===== config.mk =====
export PLATFORM = asap7
export DESIGN_NAME = div8s4_seq
export DESIGN_NICKNAME = d
export VERILOG_FILES = /design/src/rtl/div_pkg.sv /design/src/rtl/div_step.sv /design/src/rtl/div8s4_seq.sv
export SDC_FILE = /design/constraint.sdc
export NUM_CORES = 1
export LEC_CHECK = 0
export BUFFER_PORTS_ARGS = -buffer_cell BUFx2_ASAP7_75t_R
export CORE_ASPECT_RATIO = 1.25
export CORE_UTILIZATION = 65
export CORNER = TC
export CTS_BUF_LIST = BUFx2_ASAP7_75t_R BUFx4_ASAP7_75t_R BUFx8_ASAP7_75t_R
export DETAILED_ROUTE_END_ITERATION = 12
export PLACE_DENSITY = 0.89
export SLEW_MARGIN = 0
export SYNTH_ARGS = -nofsm -noshare
export SYNTH_HDL_FRONTEND = slang
export SYNTH_SLANG_ARGS = --single-unit

===== constraint.sdc =====
# times in ps, capacitances in fF
create_clock -name clk -period 790 [get_ports clk]
set_input_delay 158 -clock clk [delete_from_list [all_inputs] [get_ports clk]]
set_output_delay 158 -clock clk [all_outputs]
set_load 2 [all_outputs]

===== src/rtl/div_pkg.sv =====
// Shared types and constants for the sequential 8/4 signed divider.
package div_pkg;

  localparam int DIV_DW   = 8;
  localparam int DIV_VW   = 4;
  localparam int DIV_ITER = 8;

  typedef enum logic [1:0] {
    IDLE = 2'd0,
    CALC = 2'd1,
    DONE = 2'd2
  } div_state_t;

  // -128 would overflow an 8-bit negate, so widen before negating
  function automatic logic [8:0] mag9(input logic [7:0] a);
    logic [8:0] ext;
    ext = {a[7], a};
    return a[7] ? (9'd0 - ext) : ext;
  endfunction

  function automatic logic [4:0] mag5(input logic [3:0] b);
    logic [4:0] ext;
    ext = {b[3], b};
    return b[3] ? (5'd0 - ext) : ext;
  endfunction

endpackage


===== src/rtl/div_step.sv =====
// One restoring-division iteration on a 5-bit partial remainder.
module div_step
  import div_pkg::*;
(
  input  logic [4:0] prem,
  input  logic [3:0] dmag,
  output logic [4:0] rem_nxt,
  output logic       q_bit
);

  logic [4:0] dext;
  logic [4:0] diff;

  assign dext    = {1'b0, dmag};
  assign diff    = prem - dext;
  assign q_bit   = (prem >= dext);
  assign rem_nxt = q_bit ? diff : prem;

endmodule


===== src/rtl/div8s4_seq.sv =====
// Sequential signed 8/4 truncating divider, one quotient bit per cycle.
module div8s4_seq
  import div_pkg::*;
#(
  parameter int DW = 8,
  parameter int VW = 4
) (
  input  logic          clk,
  input  logic          rst_n,
  input  logic          in_valid,
  output logic          in_ready,
  input  logic [DW-1:0] dividend,
  input  logic [VW-1:0] divisor,
  output logic          out_valid,
  input  logic          out_ready,
  output logic [DW-1:0] quotient,
  output logic [VW-1:0] remainder,
  output logic          dbz,
  output logic          ovf
);

  div_state_t state;

  logic [7:0] a_sh;
  logic [3:0] b_mag;
  logic       neg_a;
  logic       neg_b;
  logic [4:0] prem;
  logic [3:0] cnt;
  logic [7:0] q_acc;
  logic       byp_dbz;
  logic       byp_ovf;

  logic [8:0] a_abs;
  logic [4:0] b_abs;
  logic [4:0] prem_sh;
  logic [4:0] rem_nxt;
  logic       q_bit;
  logic [7:0] q_fin;
  logic [3:0] r_mag;

  assign a_abs   = mag9(dividend);
  assign b_abs   = mag5(divisor);
  assign prem_sh = {prem[3:0], a_sh[7]};
  assign q_fin   = {q_acc[6:0], q_bit};
  assign r_mag   = rem_nxt[3:0];

  assign in_ready  = (state == IDLE);
  assign out_valid = (state == DONE);

  div_step u_step (
    .prem    (prem_sh),
    .dmag    (b_mag),
    .rem_nxt (rem_nxt),
    .q_bit   (q_bit)
  );

  always_ff @(posedge clk or negedge rst_n) begin
    if (!rst_n) begin
      state     <= IDLE;
      a_sh      <= '0;
      b_mag     <= '0;
      neg_a     <= 1'b0;
      neg_b     <= 1'b0;
      prem      <= '0;
      cnt       <= '0;
      q_acc     <= '0;
      byp_dbz   <= 1'b0;
      byp_ovf   <= 1'b0;
      quotient  <= '0;
      remainder <= '0;
      dbz       <= 1'b0;
      ovf       <= 1'b0;
    end else begin
      unique case (state)
        IDLE: begin
          if (in_valid) begin
            a_sh    <= a_abs[7:0];
            b_mag   <= b_abs[3:0];
            neg_a   <= dividend[7];
            neg_b   <= divisor[3];
            prem    <= '0;
            cnt     <= '0;
            q_acc   <= '0;
            byp_dbz <= (divisor == 4'h0);
            byp_ovf <= (dividend == 8'h80) &&
                       (divisor == 4'hF);
            state   <= CALC;
          end
        end
        CALC: begin
          if (byp_dbz) begin
            quotient  <= 8'h00;
            remainder <= 4'h0;
            dbz       <= 1'b1;
            ovf       <= 1'b0;
            state     <= DONE;
          end else if (byp_ovf) begin
            quotient  <= 8'h80;
            remainder <= 4'h0;
            dbz       <= 1'b0;
            ovf       <= 1'b1;
            state     <= DONE;
          end else begin
            prem  <= rem_nxt;
            a_sh  <= {a_sh[6:0], 1'b0};
            q_acc <= q_fin;
            cnt   <= cnt + 4'd1;
            if (cnt == 4'(DIV_ITER - 1)) begin
              quotient  <= (neg_a ^ neg_b) ? -q_fin : q_fin;
              remainder <= neg_a ? -r_mag : r_mag;
              dbz       <= 1'b0;
              ovf       <= 1'b0;
              state     <= DONE;
            end
          end
        end
        DONE: begin
          if (out_ready) state <= IDLE;
        end
        default: state <= IDLE;
      endcase
    end
  end

endmodule


==> results of run 1 <==
[flip-flops by register name (all words and copies together), names as in the netlist]
signal	count
cnt	4
prem	4
dbz	1
ovf	1
neg_a	1
q_acc	7
b_mag	4
state	2
a_sh	8
remainder	4
quotient	8
byp_ovf	1
byp_dbz	1
neg_b	1
[cells in the mapped netlist]
library cell and n:
OAI21x1 6, INVx2 1, DFFASRHQNx1 47, NOR2x1 3, OAI22x1 25, AND3x1 9, INVx1 39, AO22x1 1
OA31x2 1, AND5x1 1, FAx1 1, AO32x1 1, AOI211x1 2, TIEHIx1 1, OA21x2 12, AND2x2 14
OR3x1 13, XNOR2x2 10, BUFx6f 1, OA221x2 1, AOI21x1 7, OA211x2 9, XOR2x2 5, NAND2x1 11
AND4x1 2, OR2x2 7, AO21x1 24, XNOR2x1 6, OR4x1 4, BUFx2 11, BUFx3 1
[final timing paths]
path	start	to	slack, ps	depth (start not counted)
max reg2reg	a_sh[7]	remainder[3]	428	9
max	state[1]	out_valid	417	3
min in group asynchronous	rst_n	byp_dbz	129	1
min	a_sh[6]	a_sh[6]	53	1
max in group asynchronous	rst_n	q_acc[0]	610	1
min reg2reg	a_sh[6]	a_sh[6]	53	1
[logic make-up (layout without fill, tap and decap cells)]
group | after synthesis | after routing | share of synthesized area
AO/OA/AOI/OAI | 89 | 89 | 0.261
XOR/XNOR | 21 | 21 | 0.0851
adder cells (fa/ha/maj) | 1 | 1 | 0.00503
buffers and inverters | 53 | 79 | 0.0689
flip-flops | 47 | 47 | 0.439
other | 1 | 47 | 0.00108
AND/OR/NAND/NOR | 64 | 64 | 0.141
[critical path: stages, from the launching register on]
cell	delay (ps)
DFFASRHQNx1	87
INVx1	25
AND2x2	24
BUFx2	21
[per-stage QoR]
| step | util | worst slack [ps] | hold slack, ps | power [mW] | cells |
|---|---|---|---|---|---|
| 2_1_floorplan | - | 440 | 54.5 | 0.391 | 322 |
| 3_3_place_gp | 0.754 | 362 | 56.6 | 0.416 | 404 |
| 3_5_place_dp | 0.754 | 357 | 56.9 | 0.421 | 404 |
| 4_1_cts | 0.766 | 415 | 53.9 | 0.455 | 412 |
| 5_1_grt | 0.766 | 408 | 55.8 | 0.471 | 412 |
| 6_report | 0.766 | 417 | 53.3 | 0.454 | 412 |
[where the power goes]
| part | internal [mW] | switching [mW] | total, mW |
|---|---|---|---|
| Clock | 0.0122 | 0.0231 | 0.0353 |
| Sequential | 0.104 | 0.0323 | 0.136 |
| Combinational | 0.142 | 0.141 | 0.282 |
| Total | 0.258 | 0.196 | 0.454 |
[final cells by class]
class / instances / share of cell area
multi-input cells: 175 / 0.430
flip-flops and latches: 47 / 0.384
inverters: 40 / 0.0380
clock buffers: 6 / 0.0116
repair buffers: 31 / 0.0487
well taps: 64 / 0.0402
tie cells: 47 / 0.0443
clock inverters: 2 / 0.00408
[metal layers]
metal	GRT usage	routed length [um]
M6	0	0
M2	0.179	199
M4	0.0294	65
M5	0.0215	12
M3	0.197	378
M7	0	0
==> impl_results.md, run 1 <==
* Peak VDD IR at 2510 uV
* Multi-input logic area at 20.0 sq um
* Fill count at 315
* Worst rel slew slack at 0.335
* Leading area contributor after synthesis: DFFASRHQNx1
* Post-synthesis instance area at 40.6 sq um
* Final nets at 364
* DRT antenna net count at 0
* Synth Register Bits at 47
* LEAKAGE at 28.5 nW
* Total number of vias at 2645
* Synth-to-Final Area Change at 14.4%
* Later-pin clock latency in the skew report at ~57 ps
* Fin. max-slew vios at 0
* Antenna cells at 0
* Setup TNS at 0 ps
* Port buffer count at 31
* Max frequency at 2.68 GHz
* GRT Resource Usage Total at 0.0879
* IO Pins at 32
* Max cap viols at 0
* Worst-path fanout max at 6
* Sequential-to-total area share from yosys stat at 0.439
* Ranking of synthesized cells by area: DFFASRHQNx1 (44%), OAI22x1 (9.0%), AO21x1 (5.2%)
* Die height at 10.8 um
* Synthesized instance count at 276
* Vias in the first global route at 2534
* Drt drc at 0
* Row count at 32
* Final setup vio count at 0
* Tightest Pin Transition at 213 ps
* Unrepaired setup endpoints after global routing: no
* Post_cts resized at 0
* CTS Buf Count at 5
* Sink Count at 47
* Share of cells above drive strength 1 at 0.284
* Drt initial violations at 46
* Initial Utilization at 0.670
* DIE AREA at 98.3 sq um
* Clock Skew at 5.94 ps
* Routability cong. at ~0.53
* Hold-fix buffers, CTS at 0
* Total global routing overflow at 0
* Final hold viol count at 0
* TritonCTS clock tree: built
* Crit path time final at about 370 ps
* Tightest Hold Check Type: reg -> reg
* Yosys cell types at 31
* Core area at between 60 and 70 sq um
* Critical Path RT at approximately 630 ps
* Critical path class: reg -> out
* FF+latch area at 17.8 sq um
* PD cells at 9770 nW/um^2
* Largest net degree at the start of global routing at between 40 and 50
* Fin crit share at 0.472
* DR WL/cell at 1.59 um
* First-pass GRT wire length at approximately 1100 um
* Final Instance Area at 46.5 sq um
* Startpoint types: flip-flop
* Ys Warns at 1
* Post-place instance area at between 40 and 50 sq um
* Root Buffer: BUFx2
* Post-DP HPWL at 515 um
* Routed WL at 656 um
* H-tree lvl count at 2
* Arr. time, crit path at 215 ps
* Die Width at 9.07 um
* Clock Path Buffers at 2
* Clock Pin Slew Worst Setup and Hold Paths at 44 ps
* Synth top area share at 0.439
* Setup crit end kind: primary output
* Detailed Routing Iterations Pass 1 at 4
* Most frequent cells in the layout: DFFASRHQNx1 (47), TIEHIx1 (47), INVx1 (39)
* Post-CTS setup buffers at 0
* Average size of a mapped cell at approximately 0.15 sq um
* Run status: finished, final reports clean
* Number of vias per cell at 6.42
No activity file was read; power rests on OpenSTA's default activity.
==> inputs of run 2 (changes only) <==
Settings changed: ABC_AREA from default to 1, CORE_UTILIZATION 65 to 61, PLACE_DENSITY 0.89 to 0.85.
Clock period 790 ps to 350 ps, I/O delays scaled along.
==> impl_results.md, run 2 <==
* Largest net degree at the start of global routing at 48 (unchanged)
* Worst rel slew slack at 0.341 (+0.00531)
* P_int at 0.533 mW (+110%)
* Max frequency at 3.07 GHz
* Post_cts resized at 0 (unchanged)
* Sw power at 0.462 mW (+140%)
* Clock Skew at 6.40 ps (+0.458 ps)
* Setup TNS at 0 ps (unchanged)
* Setup crit end kind: flip-flop
* Commonest non-fill, non-tap cell in the layout: INVx1
* Clock Path Buffers at 2 (unchanged)
* Count leader, synth: INVx1
* Post-CTS setup buffers at 0 (unchanged)
* Vias in the first global route at 2641 (+4.2%)
* Final setup vio count at 0 (unchanged)
* Asr flop ratio synth at 1.00 (unchanged)
* Tightest Pin Transition at 211 ps (-1.70 ps)
* Drt initial violations at 46 (unchanged)
* Total number of vias at 2694 (+1.9%)
* Ys flop type: DFFASRHQNx1
* Drt drc at 0 (unchanged)
* DIE AREA at 102 sq um (+3.8%)
* Critical Path RT at 388 ps (-244 ps)
* Combinational share of power at 0.633 (+0.011)
* PD cells at 21200 nW/um^2 (+120%)
* Final nets at 388 (+6.6%)
* Routability cong. at 0.555 (+4.6%)
* Average size of a mapped cell at 0.139 sq um (-5.4%)
* Seq pwr share at 0.297 (-0.003)
* Peak VDD IR at 5000 uV (+99%)
* Biggest regs: a_sh x8, quotient x8, q_acc x7
* Max cap viols at 0 (unchanged)
* First-pass GRT wire length at 1150 um (+2.8%)
* Switching share of power at 0.464 (+0.0329)
* Initial Utilization at 0.625 (-0.0452)
* Later-pin clock latency in the skew report at 56 ps (about the same)
* Post-synthesis instance area at 40.0 sq um (-1.6%)
* Tightest Hold Check Type: in -> reg
* Yosys cell types at 28 (-9.7%)
* LEAKAGE at 27.8 nW (-2.4%)
* DRT antenna net count at 0 (unchanged)
* Clock Pin Slew Worst Setup and Hold Paths at 43 ps (about the same)
* Post-DP HPWL at 522 um (+1.5%)
* Synth-to-Final Area Change at 17.2%
* CTS Buf Count at 5 (unchanged)
* Unrepaired setup endpoints after global routing: no
* Final core occ at 0.732 (-0.0340)
* Hold-fix buffers, CTS at 0 (unchanged)
* Synth top cells by count: INVx1 (55), DFFASRHQNx1 (47), AO21x1 (25)
* Antenna cells at 0 (unchanged)
* Synth top area share at 0.446 (+0.00720)
* IO Pins at 32 (unchanged)
* DR WL/cell at 1.55 um (-2.9%)
* Crit path time final at 326 ps
* Leading area contributor after synthesis: DFFASRHQNx1
* Root Buffer: BUFx2
* TritonCTS clock tree: built
* H-tree lvl count at 2 (unchanged)
* Worst setup path endpoint: remainder[3]
* Total global routing overflow at 0 (unchanged)
* GRT Resource Usage Total at 0.0862 (-0.00165)
* Reg2Reg Launch Point: prem[0]
* Most frequent cells in the layout: INVx1 (55), DFFASRHQNx1 (47), TIEHIx1 (47)
* Setup crit start: prem[0]
* Port buffer count at 31 (unchanged)
* Share of cells above drive strength 1 at 0.207 (-0.0775)
* Clock group share of total power at 0.070 (-0.008)
* Reg2Reg Depth at 10 (+1)
* Ys Warns at 1 (unchanged)
* R2R Setup Slk at 24 ps (-404 ps)
* Row count at 33 (+3.1%)
* Detailed Routing Iterations Pass 1 at 3 (-1)
* Startpoint types: flip-flop
* Synthesized instance count at 287 (+4.0%)
* Sequential-to-total area share from yosys stat at 0.446 (+0.00720)
* Critical path class: reg -> reg
* Core area at 64.0 sq um (+5.5%)
* Run status: finished, final reports clean
* Die height at 11.0 um (+1.9%)
* Number of vias per cell at 6.15 (-4.2%)
* Synth Register Bits at 47 (unchanged)
* Fin. max-slew vios at 0 (unchanged)
* Worst reg2reg path endpoint: remainder[3]
* Sink Count at 47 (unchanged)
* Worst-path fanout max at 7 (+1)
* Final hold viol count at 0 (unchanged)
* Routed WL at 677 um (+3.2%)
* Die Width at 9.24 um (+1.9%)
* Arr. time, crit path at 364 ps (+148 ps)
* Fin crit share at 0.931
* Ranking of synthesized cells by area: DFFASRHQNx1 (45%), INVx1 (6.0%), AO21x1 (5.5%)
[run 2: changes by cell type in the layout (fill, tap and decap cells not counted), moves of 8 or more]
| cell | change |
|---|---|
| NOR2x1 | +21 |
| INVx1 | +16 |
| OAI22x1 | -15 |
| NAND2x1 | +12 |
| OR3x1 | -12 |
| AO22x1 | +11 |
| OA211x2 | -8 |
| OAI21x1 | +8 |
[run 2: cell families after synthesis]
family                     count (synthesis)  share of synthesized area
DFF                                       47                      0.446
other                                      1                    0.00109
AOI/OAI and AO/OA                         94                      0.268
adders and majority gates                  1                    0.00511
and+or+nand+nor                           64                      0.143
buffers and inverters                     66                     0.0799
xor gates and xnor gates                  14                     0.0576
[run 2: area by class of cell]
class / count / area [sq um]
fillers: 355 / 17.2
clock buffers: 6 / 0.437
inverters: 59 / 2.67
multi-input cells: 173 / 18.9
tie cells: 47 / 2.06
well taps: 66 / 1.92
repair buffers: 38 / 2.87
clock inverters: 2 / 0.146
flip-flops and latches: 47 / 17.8
[run 2: how the worst min path moves through the flow]
stage / endpoint / slack (ps) / from / cells after the start
after floorplan: a_sh[0] / 49 / rst_n / 0
after global placement: a_sh[0] / 57 / a_sh[0] / 1
after detailed placement: a_sh[0] / 58 / a_sh[0] / 1
after CTS: b_mag[0] / 27 / divisor[0] / 2
after global routing: b_mag[0] / 25 / divisor[0] / 2
final: state[1] / 28 / out_ready / 3
[run 2: worst max-delay path, stage by stage, from the launching register on]
cell and delay [ps]:
DFFASRHQNx1 96, INVx4 20, NAND2x1 12, NAND2x1 16, AOI21x1 17, OAI21x1 39, NOR2x1 28, OAI21x1 25
NAND3x1 17, AND2x2 25, OAI21x1 12
[run 2: power by group through the flow]
stage | Clock [mW] | Combinational [mW] | Sequential [mW]
global route | 0.0747 | 0.660 | 0.300
global placement | 0 | 0.622 | 0.299
floorplan | 0 | 0.543 | 0.292
CTS | 0.0710 | 0.629 | 0.295
detailed placement | 0 | 0.627 | 0.301
finish | 0.0698 | 0.630 | 0.295
[run 2: metal layers]
layer | wire (um) | global-route usage | vias to the layer above | share of wire
M6 | 0 | 0 | 0 | 0
M7 | 0 | 0 | - | 0
M4 | 58 | 0.0229 | 21 | 0.086
M1 | - | - | 1054 | -
M5 | 20 | 0.0249 | 0 | 0.030
M2 | 223 | 0.177 | 1476 | 0.33
M3 | 375 | 0.193 | 143 | 0.55
[run 2: per-stage QoR]
stage	hold slack, ps	cells	instance area (sq um)	setup slack [ps]	power (mW)
2_1_floorplan	48.8	333	42.0	48.5	0.835
3_3_place_gp	57.1	430	46.2	37.8	0.921
3_5_place_dp	57.7	430	46.2	31.2	0.928
4_1_cts	27.2	438	46.8	25.9	0.996
5_1_grt	24.8	438	46.8	11.5	1.03
6_report	28.4	438	46.8	24.3	0.995
